**config.mk**
```make
export PLATFORM = asap7
export DESIGN_NAME = fifo_stream_reader
export DESIGN_NICKNAME = d
export VERILOG_FILES = /design/src/rtl/fifo_stream_reader.sv
export SDC_FILE = /design/constraint.sdc
export NUM_CORES = 1
export LEC_CHECK = 0
export ABC_AREA = 0
export BUFFER_PORTS_ARGS = -buffer_cell BUFx4_ASAP7_75t_R
export CAP_MARGIN = 10
export CORE_MARGIN = 1
export CORE_UTILIZATION = 50
export CORNER = BC
export DETAILED_ROUTE_END_ITERATION = 7
export HOLD_SLACK_MARGIN = 3.0
export MAX_ROUTING_LAYER = M5
export PLACE_DENSITY_LB_ADDON = 0.08
export SETUP_SLACK_MARGIN = 15.0
export SLEW_MARGIN = 20
export SYNTH_ARGS = -nofsm -noshare
export SYNTH_HDL_FRONTEND = slang
export SYNTH_SLANG_ARGS = --single-unit
```
**constraint.sdc**
```tcl
# times in ps, capacitances in fF
create_clock -name rclk -period 210 [get_ports rclk]
set_clock_uncertainty 20 [all_clocks]
set_input_delay 31.5 -clock rclk [delete_from_list [all_inputs] [get_ports rclk]]
set_output_delay 31.5 -clock rclk [all_outputs]
set_load 0.5 [all_outputs]
```
**src/rtl/fifo_stream_reader.sv**
```systemverilog
// fifo_stream_reader
// Pulls words out of a synchronous FIFO read port (one-cycle read latency)
// and presents them as a valid/ready stream. A two-entry skid buffer plus
// an in-flight flag lets it pop every cycle while downstream keeps up.
// Popping stops only when every word already owed could not be absorbed.
// Also counts the words delivered downstream.

module fifo_stream_reader #(
    parameter int DWIDTH   = 8,
    parameter int CNTWIDTH = 16
) (
    input  logic                rclk,
    input  logic                reset_L,
    input  logic                empty,
    output logic                pop,
    input  logic [DWIDTH-1:0]   rdata,
    input  logic                flush,
    output logic                m_valid,
    input  logic                m_ready,
    output logic [DWIDTH-1:0]   m_data,
    output logic [CNTWIDTH-1:0] rd_count
);

    // occ counts buffered words (0..2); inf marks a word arriving on rdata
    // this cycle. occ + inf never exceeds 2, because pop is only raised when
    // the next-cycle total stays below 2.
    logic [1:0]        occ;
    logic              inf;
    logic [DWIDTH-1:0] head;
    logic [DWIDTH-1:0] tail;

    logic              xfer;
    logic              capture;
    logic [1:0]        occ_next;
    logic [1:0]        slot;

    assign m_valid  = (occ != 2'd0);
    assign m_data   = head;
    assign xfer     = m_valid && m_ready;
    assign capture  = inf && !flush;
    // Words that will be held once this cycle's capture and transfer land.
    assign occ_next = occ + {1'b0, inf} - {1'b0, xfer};
    // Buffer position the arriving word lands in, after any shift caused by
    // a transfer. Slot 0 is the head and slot 1 is the tail.
    assign slot     = occ - {1'b0, xfer};
    // A reset in progress must also hold pop low, because the registered
    // state alone would otherwise allow a pop.
    assign pop      = reset_L && !empty && !flush && (occ_next < 2'd2);

    // Buffer occupancy, in-flight tracking and word storage
    always_ff @(posedge rclk or negedge reset_L) begin
        if (!reset_L) begin
            occ  <= 2'd0;
            inf  <= 1'b0;
            head <= '0;
            tail <= '0;
        end else if (flush) begin
            occ  <= 2'd0;
            inf  <= 1'b0;
        end else begin
            inf <= pop;
            occ <= occ_next;
            if (xfer) begin
                head <= tail;
            end
            if (capture) begin
                if (slot == 2'd0) begin
                    head <= rdata;
                end else begin
                    tail <= rdata;
                end
            end
        end
    end

    // Delivered-word counter; it keeps running through flushes
    always_ff @(posedge rclk or negedge reset_L) begin
        if (!reset_L) begin
            rd_count <= '0;
        end else if (xfer) begin
            rd_count <= rd_count + {{(CNTWIDTH-1){1'b0}}, 1'b1};
        end
    end

endmodule
```
==> results of run 1 <==
## through the flow
stage	hold WS, ps	cells	TNS (ps)	util, %
finish	5.163	324	-67.81	72.14
global route	4.748	324	-111.9	72.14
CTS	5.070	324	-57.70	72.12
detailed placement	22.45	292	0	66.29
global placement	22.11	292	0	66.29
floorplan	-5.404	200	0	-
## logic make-up after synthesis
kind of cell    Yosys count  synth area share (%)
xor+xnor                 17                 10.65
simple gates             45                 16.63
flops                    35                 51.30
buf+inv                  39                 8.005
compound gates           29                 13.25
other cells               1                0.1691
## metal layers
metal | wire, um | track usage (%) | vias to the layer above
M1 | - | - | 722
M2 | 188 | 16.75 | 1055
M3 | 256 | 15.19 | 117
M4 | 40 | 2.473 | 29
M5 | 26 | 3.179 | 0
M6 | 0 | - | 0
M7 | 0 | - | -
## cells in the mapped netlist
| library cell | count |
|---|---|
| AND2x2 | 3 |
| AND3x1 | 1 |
| AND4x1 | 9 |
| AO21x1 | 10 |
| AOI211x1 | 8 |
| BUFx2 | 9 |
| BUFx6f | 1 |
| DFFASRHQNx1 | 35 |
| INVx1 | 29 |
| NAND2x1 | 10 |
| NOR2x1 | 1 |
| OA21x2 | 9 |
| OAI21x1 | 2 |
| OR2x2 | 1 |
| OR3x1 | 8 |
| OR4x1 | 8 |
| OR5x1 | 4 |
| TIEHIx1 | 1 |
| XNOR2x1 | 2 |
| XNOR2x2 | 14 |
| XOR2x2 | 1 |
## worst max-delay path, stage by stage (launching register included)
cell	delay, ps
DFFASRHQNx1	49
OR4x1	29
NAND2x1	9
AO21x1	15
AND4x1	27
BUFx4f	14
## flip-flops by register name (all words and copies together) (netlist names)
register  count
rd_count     16
m_data        8
tail          8
occ           2
inf           1
## area by class of cell
| cell class | count | area (sq um) | area share, % |
|---|---|---|---|
| inverters | 29 | 1.312 | 3.635 |
| flip-flops and latches | 35 | 13.27 | 36.75 |
| multi-input cells | 91 | 10.50 | 29.08 |
| tie cells | 35 | 1.531 | 4.241 |
| well taps | 52 | 1.516 | 4.200 |
| repair buffers | 74 | 6.911 | 19.14 |
| clock buffers | 8 | 1.064 | 2.948 |
## power breakdown
part | internal (W) | switching [W]
logic | 0.000204 | 0.000120
registers | 0.000312 | 0.0000468
clock network | 0.000128 | 0.0000875
## final timing paths
kind,depth (start not counted),to,slack (ps)
worst max-delay path,5,pop,-24
worst min-delay path,3,rd_count[1]$_DFFE_PN0P_,5
worst max register to register,6,rd_count[14]$_DFFE_PN0P_,-7
worst min register to register,2,rd_count[15]$_DFFE_PN0P_,22
max in group asynchronous,3,rd_count[13]$_DFFE_PN0P_,138
min in group rclk,4,inf$_DFF_PN0_,7
## timing repair
item / in CTS / in global routing
endpoints found under the hold margin: 53 / 0
hold buffers: 21 / 0
setup buffers: 3 / 0
cloned: 0 / 0
endpoints found under the setup margin: 14 / 21
gates resized for setup: 4 / 1
pin swaps: 5 / 3
==> flow_summary.json, run 1 <==
{
  "crit_start": "occ[0]$_DFF_PN0_",
  "num_rows": 26,
  "power.total_w": 0.0008990,
  "grt_first_pass_wirelength_um": 848,
  "dr.pass1.iters": 4,
  "yosys.area.top_type": "DFFASRHQNx1",
  "fin_crit_ps": 234.1,
  "vias_per_cell": 5.935,
  "slew_headroom_pct": 71.68,
  "power_density_mw_per_mm2": 24900,
  "period_share_pct": 111.5,
  "cts-root-buf": "BUFx2",
  "syn_inst": 166,
  "crit_type": "reg2out",
  "avgSynthCellArea_sq_um": 0.1558,
  "dp_hpwl_um": 347.2,
  "arrival_ps": 183,
  "outcome": "complete, but fails checks",
  "placed_cell_area_sq_um": 33.17,
  "cts_buffer_depth": 2,
  "final_common_cell": "BUFx4",
  "final_antenna_net_count": 0,
  "finalHoldViolCount": 0,
  "numCtsBuffers": 5,
  "die_y_um": 9.192,
  "wl_per_cell_um": 1.577,
  "tightestPinTransition_ps": 90.61,
  "first_global_vias": 1893,
  "cts_tree": "done",
  "core-area_sq_um": 50.04,
  "path_max_fanout": 3,
  "post-place-ws_ps": 0.8475,
  "fin_area_sq_um": 36.10,
  "synth_area_sq_um": 25.87,
  "synth_top_area_share_pct": 51.30,
  "layout.nets": 284,
  "layout_common_cells": "37 x BUFx4, 35 x DFFASRHQNx1, 35 x TIEHIx1",
  "synth.distinct_cells": 21,
  "crit_required_ps": 159,
  "gp_congestion": 0.5753,
  "cp-start-kind": "flip-flop",
  "setup_slack_ps": -24.07,
  "clock-sinks": 35,
  "filler_cell_count": 261,
  "seq_area_frac_synth_pct": 51.30,
  "grt_max_degree": 36,
  "cts.clk_slew.worst_paths_ps": 24,
  "violations": "negative setup slack",
  "vias": 1923,
  "area_growth_pct": 39.57,
  "wirelength_um": 511,
  "drv_cap": 0,
  "die_area_sq_um": 84.49,
  "synth_seq_cells": 35,
  "port-buffer-count": 38,
  "n_antenna_cell": 0,
  "drc": 0,
  "r2r_start": "occ[1]$_DFF_PN0_",
  "globalRouteOverflowTotal": 0,
  "synth-warning-count": 1,
  "drt_iter0_drc": 93,
  "die_w_um": 9.192,
  "setup_viol": 9,
  "rsz0062_at_grt": "yes",
  "ir_worst_vdd_uv": 5367,
  "clk_latency_ps": 38,
  "grt.total_usage_pct": 9.981,
  "worstSetupEndpointType": "output pin",
  "leakagePower_nw": 18.39,
  "io_pins": 39,
  "min_path_type": "in2async",
  "start_util_pct": 51.69,
  "drive_above_1_share_pct": 41.18,
  "synth_area_leaders": "DFFASRHQNx1 51%, XNOR2x2 8.7%, AOI211x1 5.4%",
  "final-max-slew-violation-count": 0,
  "cts.htree.levels": 2,
  "fmax_ghz": 4.272
}
Note: power is estimated with default switching activity, not from simulation.
==> inputs of run 2 (changes only) <==
--- a/config.mk
+++ b/config.mk
@@ -5,11 +5,11 @@
 export SDC_FILE = /design/constraint.sdc
 export NUM_CORES = 1
 export LEC_CHECK = 0
-export ABC_AREA = 0
+export ABC_AREA = 1
 export BUFFER_PORTS_ARGS = -buffer_cell BUFx4_ASAP7_75t_R
 export CAP_MARGIN = 10
 export CORE_MARGIN = 1
-export CORE_UTILIZATION = 50
+export CORE_UTILIZATION = 51
 export CORNER = BC
 export DETAILED_ROUTE_END_ITERATION = 7
 export HOLD_SLACK_MARGIN = 3.0
==> run 2 against run 1 <==
The flow still finishes with violations (negative setup slack). Fmax shrank 2.6%. Critical path depth grew 3. Critical endpoint unchanged. Via count grew 3.4%.
==> flow_summary.json, run 2 <==
{
  "ys.flop_type": "DFFASRHQNx1",
  "synth-warning-count": 1,
  "crit_type": "reg2out",
  "vias_per_cell": 5.388,
  "setup_slack_ps": -30.24,
  "power.total_w": 0.0009439,
  "syn_inst": 193,
  "post-place-ws_ps": 4.480,
  "dp_hpwl_um": 360.4,
  "drv_cap": 0,
  "slew_headroom_pct": 74.50,
  "cts-root-buf": "BUFx2",
  "power_density_mw_per_mm2": 23620,
  "drt_iter0_drc": 5,
  "synth_area_leaders": "DFFASRHQNx1 47%, NAND2x1 7.7%, XOR2x2 6.8%",
  "async_reset_ff_share_pct": 100.0,
  "final_antenna_net_count": 0,
  "first_global_vias": 1961,
  "wl_per_cell_um": 1.385,
  "start_util_pct": 52.37,
  "worstSetupEndpointType": "output pin",
  "regMostFlops": "rd_count",
  "setup_viol": 1,
  "synth_commonest_cells": "35 x DFFASRHQNx1, 34 x INVx1, 25 x NAND2x1",
  "synth_top_area_share_pct": 46.98,
  "crit_required_ps": 159,
  "synth.distinct_cells": 25,
  "fin_util_pct": 74.10,
  "ir_worst_vdd_uv": 4457,
  "tightestPinTransition_ps": 81.60,
  "port-buffer-count": 38,
  "fin_crit_ps": 240.2,
  "outcome": "complete, but fails checks",
  "grt.total_usage_pct": 9.620,
  "area_growth_pct": 41.51,
  "n_antenna_cell": 0,
  "drive_above_1_share_pct": 42.54,
  "crit_top_cell": "AOI21x1",
  "min_path_type": "in2reg",
  "yosysMostFrequentCell": "DFFASRHQNx1",
  "io_pins": 39,
  "fmax_ghz": 4.163,
  "cp_cell_sequence": "NAND2x2 > INVx2 > OAI21x1 > AOI21x1 > INVx1 > NAND2x1 > AOI21x1 > BUFx4f",
  "dr_wl_m3_um": 267,
  "leakagePower_nw": 23.50,
  "grt_first_pass_wirelength_um": 846,
  "dp.cells": 328,
  "yosys.area.top_type": "DFFASRHQNx1",
  "die_y_um": 9.441,
  "finalHoldViolCount": 0,
  "filler_cell_count": 290,
  "cts_tree": "done",
  "num_rows": 27,
  "path_max_fanout": 3,
  "layout_common_cells": "36 x BUFx4, 35 x DFFASRHQNx1, 35 x TIEHIx1",
  "layout.nets": 328,
  "wl_m2_um": 189,
  "violations": "negative setup slack",
  "slowest_stage": "DFFASRHQNx1",
  "final-max-slew-violation-count": 0,
  "stdcell_count": 369,
  "seq_area_frac_synth_pct": 46.98,
  "arrival_ps": 189,
  "cts_buffer_depth": 2,
  "synth_seq_cells": 35,
  "rsz0062_at_grt": "yes",
  "numCtsBuffers": 5,
  "wl_m4_um": 37,
  "cp-start-kind": "flip-flop",
  "die_w_um": 9.441,
  "cts.clk_slew.worst_paths_ps": 22,
  "largest_reg_flops": 16,
  "core-area_sq_um": 53.93,
  "final_common_cell": "BUFx4",
  "gp_congestion": 0.5334,
  "clock-sinks": 35,
  "synth_area_sq_um": 28.24,
  "cts.htree.levels": 2,
  "period_share_pct": 114.4,
  "grt_max_degree": 36,
  "max_stage_delay_ps": 53,
  "die_area_sq_um": 89.13,
  "avgSynthCellArea_sq_um": 0.1463,
  "wirelength_um": 511,
  "drc": 0,
  "dr.pass1.iters": 2,
  "vias": 1988,
  "clk_latency_ps": 38,
  "globalRouteOverflowTotal": 0
}
## run 2: worst max-delay path: cells and delay by family, from the launching register on
kind | cells | cell delay [ps]
DFF | 1 | 53
buffers and inverters | 3 | 33
AOI/OAI and AO/OA | 3 | 37
and+or+nand+nor | 2 | 27
## run 2: per-layer routing
metal / up-vias / share of wire (%) / global-route usage, %
M6: 0 / 0 / -
M7: - / 0 / -
M4: 24 / 7.2 / 2.544
M2: 1077 / 37 / 15.96
M5: 0 / 3.1 / 1.885
M3: 90 / 52 / 15.51
M1: 797 / - / -
## run 2: timing repair
item / in CTS / in global routing
gates cloned: 0 / 1
hold buffers: 15 / 3
pin swaps: 16 / 12
setup buffers: 11 / 4
gates resized for setup: 8 / 7
endpoints found under the hold margin: 52 / 3
endpoints found under the setup margin: 13 / 27
## run 2: through the flow
step / hold slack (ps) / instance area [sq um] / setup TNS [ps]
final: 5.418 / 39.96 / -30.24
after global routing: 3.081 / 39.96 / -51.41
after CTS: 3.251 / 39.05 / -31.02
after detailed placement: 18.96 / 36.03 / 0
after global placement: 19.07 / 36.03 / 0
after floorplan: -5.404 / 29.73 / 0
## run 2: path summary, 6_finish.rpt
kind | start | end | slack (ps) | depth (start not counted)
max reg2reg | occ[0]$_DFF_PN0_ | m_data[5]$_DFFE_PN0N_ | 2 | 9
min reg2reg | tail[5]$_DFFE_PN0P_ | m_data[5]$_DFFE_PN0N_ | 16 | 1
max | occ[1]$_DFF_PN0_ | pop | -30 | 8
max in group asynchronous | reset_L | rd_count[7]$_DFFE_PN0P_ | 139 | 3
min in group asynchronous | reset_L | m_data[7]$_DFFE_PN0N_ | 7 | 3
min | rdata[5] | tail[5]$_DFFE_PN0P_ | 5 | 3
## run 2: where the power goes
group | leakage [nW] | switching, W | internal (W) | total, W
Combinational | 19.1 | 0.000186 | 0.000241 | 0.000428
Clock | 0.310 | 0.0000816 | 0.0000408 | 0.000122
Sequential | 4.07 | 0.0000593 | 0.000335 | 0.000394
## run 2: layout make-up
cell class	instances	area [sq um]	share of cell area (%)
Sequential cell	35	13.27	33.20
Multi-Input combinational cell	116	13.24	33.13
Timing Repair Buffer	85	8.121	20.32
Inverter	37	1.720	4.305
Tap cell	54	1.575	3.940
Tie cell	35	1.531	3.831
Clock buffer	6	0.4374	1.094
Clock inverter	1	0.07290	0.1824
## run 2: logic make-up (layout without fill, tap and decap cells)
| kind of cell | Yosys count | count (layout) | synth area share (%) |
|---|---|---|---|
| compound gates | 34 | 34 | 13.73 |
| xor+xnor | 12 | 12 | 6.815 |
| buf+inv | 41 | 129 | 7.279 |
| flops | 35 | 35 | 46.98 |
| other cells | 1 | 35 | 0.1549 |
| simple gates | 70 | 70 | 25.04 |
==> inputs of run 3 (changes only) <==
--- a/config.mk
+++ b/config.mk
@@ -5,16 +5,16 @@
 export SDC_FILE = /design/constraint.sdc
 export NUM_CORES = 1
 export LEC_CHECK = 0
-export ABC_AREA = 1
 export BUFFER_PORTS_ARGS = -buffer_cell BUFx4_ASAP7_75t_R
 export CAP_MARGIN = 10
 export CORE_MARGIN = 1
-export CORE_UTILIZATION = 51
+export CORE_UTILIZATION = 50
 export CORNER = BC
 export DETAILED_ROUTE_END_ITERATION = 7
 export HOLD_SLACK_MARGIN = 3.0
 export MAX_ROUTING_LAYER = M5
 export PLACE_DENSITY_LB_ADDON = 0.08
+export RECOVER_POWER = 100
 export SETUP_SLACK_MARGIN = 15.0
 export SLEW_MARGIN = 20
 export SYNTH_ARGS = -nofsm -noshare
==> run 3 against run 2 <==
The flow still finishes with violations (negative setup slack). Via count is 2.3% lower. Core utilization is 2.5 points lower. Fmax is 2.6% higher. Hold slack better by 1.3 ps. Final area is 10% lower. First-iteration DRC count grew to 15 times the previous value. Sequential share of layout area is 3.8 points higher. Count of clock-buffer cells in the layout is 2 higher. Worst setup slack better by 6.1 ps. Critical endpoint unchanged. Largest cell class unchanged. Highest routed layer unchanged.
==> flow_summary.json, run 3 (synthesis results as in run 1) <==
{
  "outcome": "complete, but fails checks",
  "violations": "negative setup slack",
  "critPathBufInv": 1,
  "cp-start-kind": "flip-flop",
  "dp_hpwl_um": 347.2,
  "slew_headroom_pct": 62.70,
  "wl_per_cell_um": 1.580,
  "final_antenna_net_count": 0,
  "cts.clk_slew.worst_paths_ps": 24,
  "cts-root-buf": "BUFx2",
  "grt_busiest_layer": "M2",
  "power_density_mw_per_mm2": 24990,
  "finalHoldViolCount": 0,
  "grt.total_usage_pct": 9.981,
  "stdcell_count": 324,
  "cts_tree": "done",
  "power.total_w": 0.0008955,
  "cp.depth": 5,
  "period_share_pct": 111.5,
  "clock-sinks": 35,
  "vias_per_cell": 5.997,
  "gp_congestion": 0.5753,
  "layout_common_cells": "37 x BUFx4, 35 x DFFASRHQNx1, 35 x TIEHIx1",
  "area_growth_pct": 38.56,
  "hold_path_depth": 4,
  "m3_usage_pct": 15.19,
  "crit_required_ps": 159,
  "drv_cap": 0,
  "tightestPinTransition_ps": 119.3,
  "drc": 0,
  "path_max_fanout": 3,
  "port-buffer-count": 38,
  "cts_buffer_depth": 2,
  "slowest_stage": "DFFASRHQNx1",
  "use_m4_pct": 2.473,
  "cp_cell_sequence": "OR4x1 > NAND2x1 > AO21x1 > AND4x1 > BUFx4f",
  "grt_first_pass_wirelength_um": 848,
  "regMostFlops": "rd_count",
  "final-max-slew-violation-count": 0,
  "setup_slack_ps": -24.13,
  "die_area_sq_um": 84.49,
  "die_y_um": 9.192,
  "globalRouteOverflowTotal": 0,
  "wirelength_um": 512,
  "start_util_pct": 51.69,
  "largest_reg_flops": 16,
  "fin_crit_ps": 234.1,
  "use_m2_pct": 16.75,
  "crit_type": "reg2out",
  "pwr-share-clk_pct": 24.1,
  "first_global_vias": 1893,
  "n_antenna_cell": 0,
  "max_stage_delay_ps": 49,
  "numCtsBuffers": 5,
  "switching_share_pct": 28.27,
  "worstSetupEndpointType": "output pin",
  "ir_worst_vdd_uv": 5601,
  "drive_above_1_share_pct": 40.81,
  "die_w_um": 9.192,
  "min_path_type": "in2reg",
  "final_common_cell": "BUFx4",
  "dr.pass1.iters": 3,
  "dp.cells": 292,
  "internal_power_w": 0.0006423,
  "io_pins": 39,
  "cts.htree.levels": 2,
  "num_rows": 26,
  "grt_max_degree": 36,
  "share_comb_of_total_power_pct": 35.8,
  "fin_util_pct": 71.62,
  "layout.nets": 284,
  "switching_power_w": 0.0002531,
  "leakagePower_nw": 17.82,
  "vias": 1943,
  "fmax_ghz": 4.271,
  "rr_worst_depth": 6,
  "setup_viol": 10,
  "arrival_ps": 183,
  "drt_iter0_drc": 74,
  "crit_family": "simple AND/OR/NAND/NOR gates",
  "core-area_sq_um": 50.04,
  "seq_power_share_pct": 40.1,
  "rsz0062_at_grt": "yes",
  "clk_latency_ps": 38
}
==> run 3: final timing paths <==
kind / startpoint / end / slack [ps]
worst max-delay path: occ[0]$_DFF_PN0_ / pop / -24
worst min-delay path: empty / inf$_DFF_PN0_ / 7
worst max register to register: occ[1]$_DFF_PN0_ / rd_count[14]$_DFFE_PN0P_ / -11
worst min register to register: rd_count[15]$_DFFE_PN0P_ / rd_count[15]$_DFFE_PN0P_ / 23
max in group asynchronous: reset_L / rd_count[13]$_DFFE_PN0P_ / 125
min in group asynchronous: reset_L / rd_count[1]$_DFFE_PN0P_ / 18
==> run 3: final cells by class <==
| cell class | count | area, sq um |
|---|---|---|
| clock buffer | 8 | 1.064 |
| tap | 52 | 1.516 |
| fill | 260 | 14.20 |
| timing repair buffer | 74 | 6.692 |
| sequential | 35 | 13.27 |
| inverter | 29 | 1.268 |
| tie | 35 | 1.531 |
| multi-input combinational | 91 | 10.50 |
==> run 3: tightest hold or removal path, stage by stage <==
cell	delay, ps
BUFx4	14
INVx1	5
AND4x1	14
BUFx2	14
==> run 3: power by group through the flow <==
stage          Sequential (W)  Clock, W  Combinational (W)
6_report             0.000359  0.000216           0.000321
3_5_place_dp         0.000377         0           0.000298
4_1_cts              0.000359  0.000217           0.000327
3_3_place_gp         0.000374         0           0.000296
2_1_floorplan        0.000363         0           0.000180
5_1_grt              0.000363  0.000224           0.000336
==> run 3: what timing repair did <==
action,CTS,global route
endpoints found under the hold margin,53,0
setup buffers,3,0
setup endpoints to repair,14,21
resized for setup,4,1
hold buffers,21,0
pin swaps,5,3
==> run 3: per-stage QoR <==
step / hold WS (ps) / TNS, ps / setup slack (ps) / cell area [sq um]
global placement: 22.11 / 0 / 2.667 / 33.17
floorplan: -5.404 / 0 / 8.431 / 27.37
global route: 4.748 / -161.5 / -28.44 / 35.84
detailed placement: 22.45 / 0 / 0.8475 / 33.17
CTS: 5.070 / -57.70 / -21.91 / 36.09
finish: 6.677 / -118.7 / -24.13 / 35.84
==> run 3: routing by layer <==
| metal | wire length [um] | up-vias |
|---|---|---|
| M7 | 0 | - |
| M6 | 0 | 0 |
| M5 | 25 | 0 |
| M4 | 39 | 28 |
| M3 | 256 | 119 |
| M2 | 190 | 1075 |
| M1 | - | 721 |
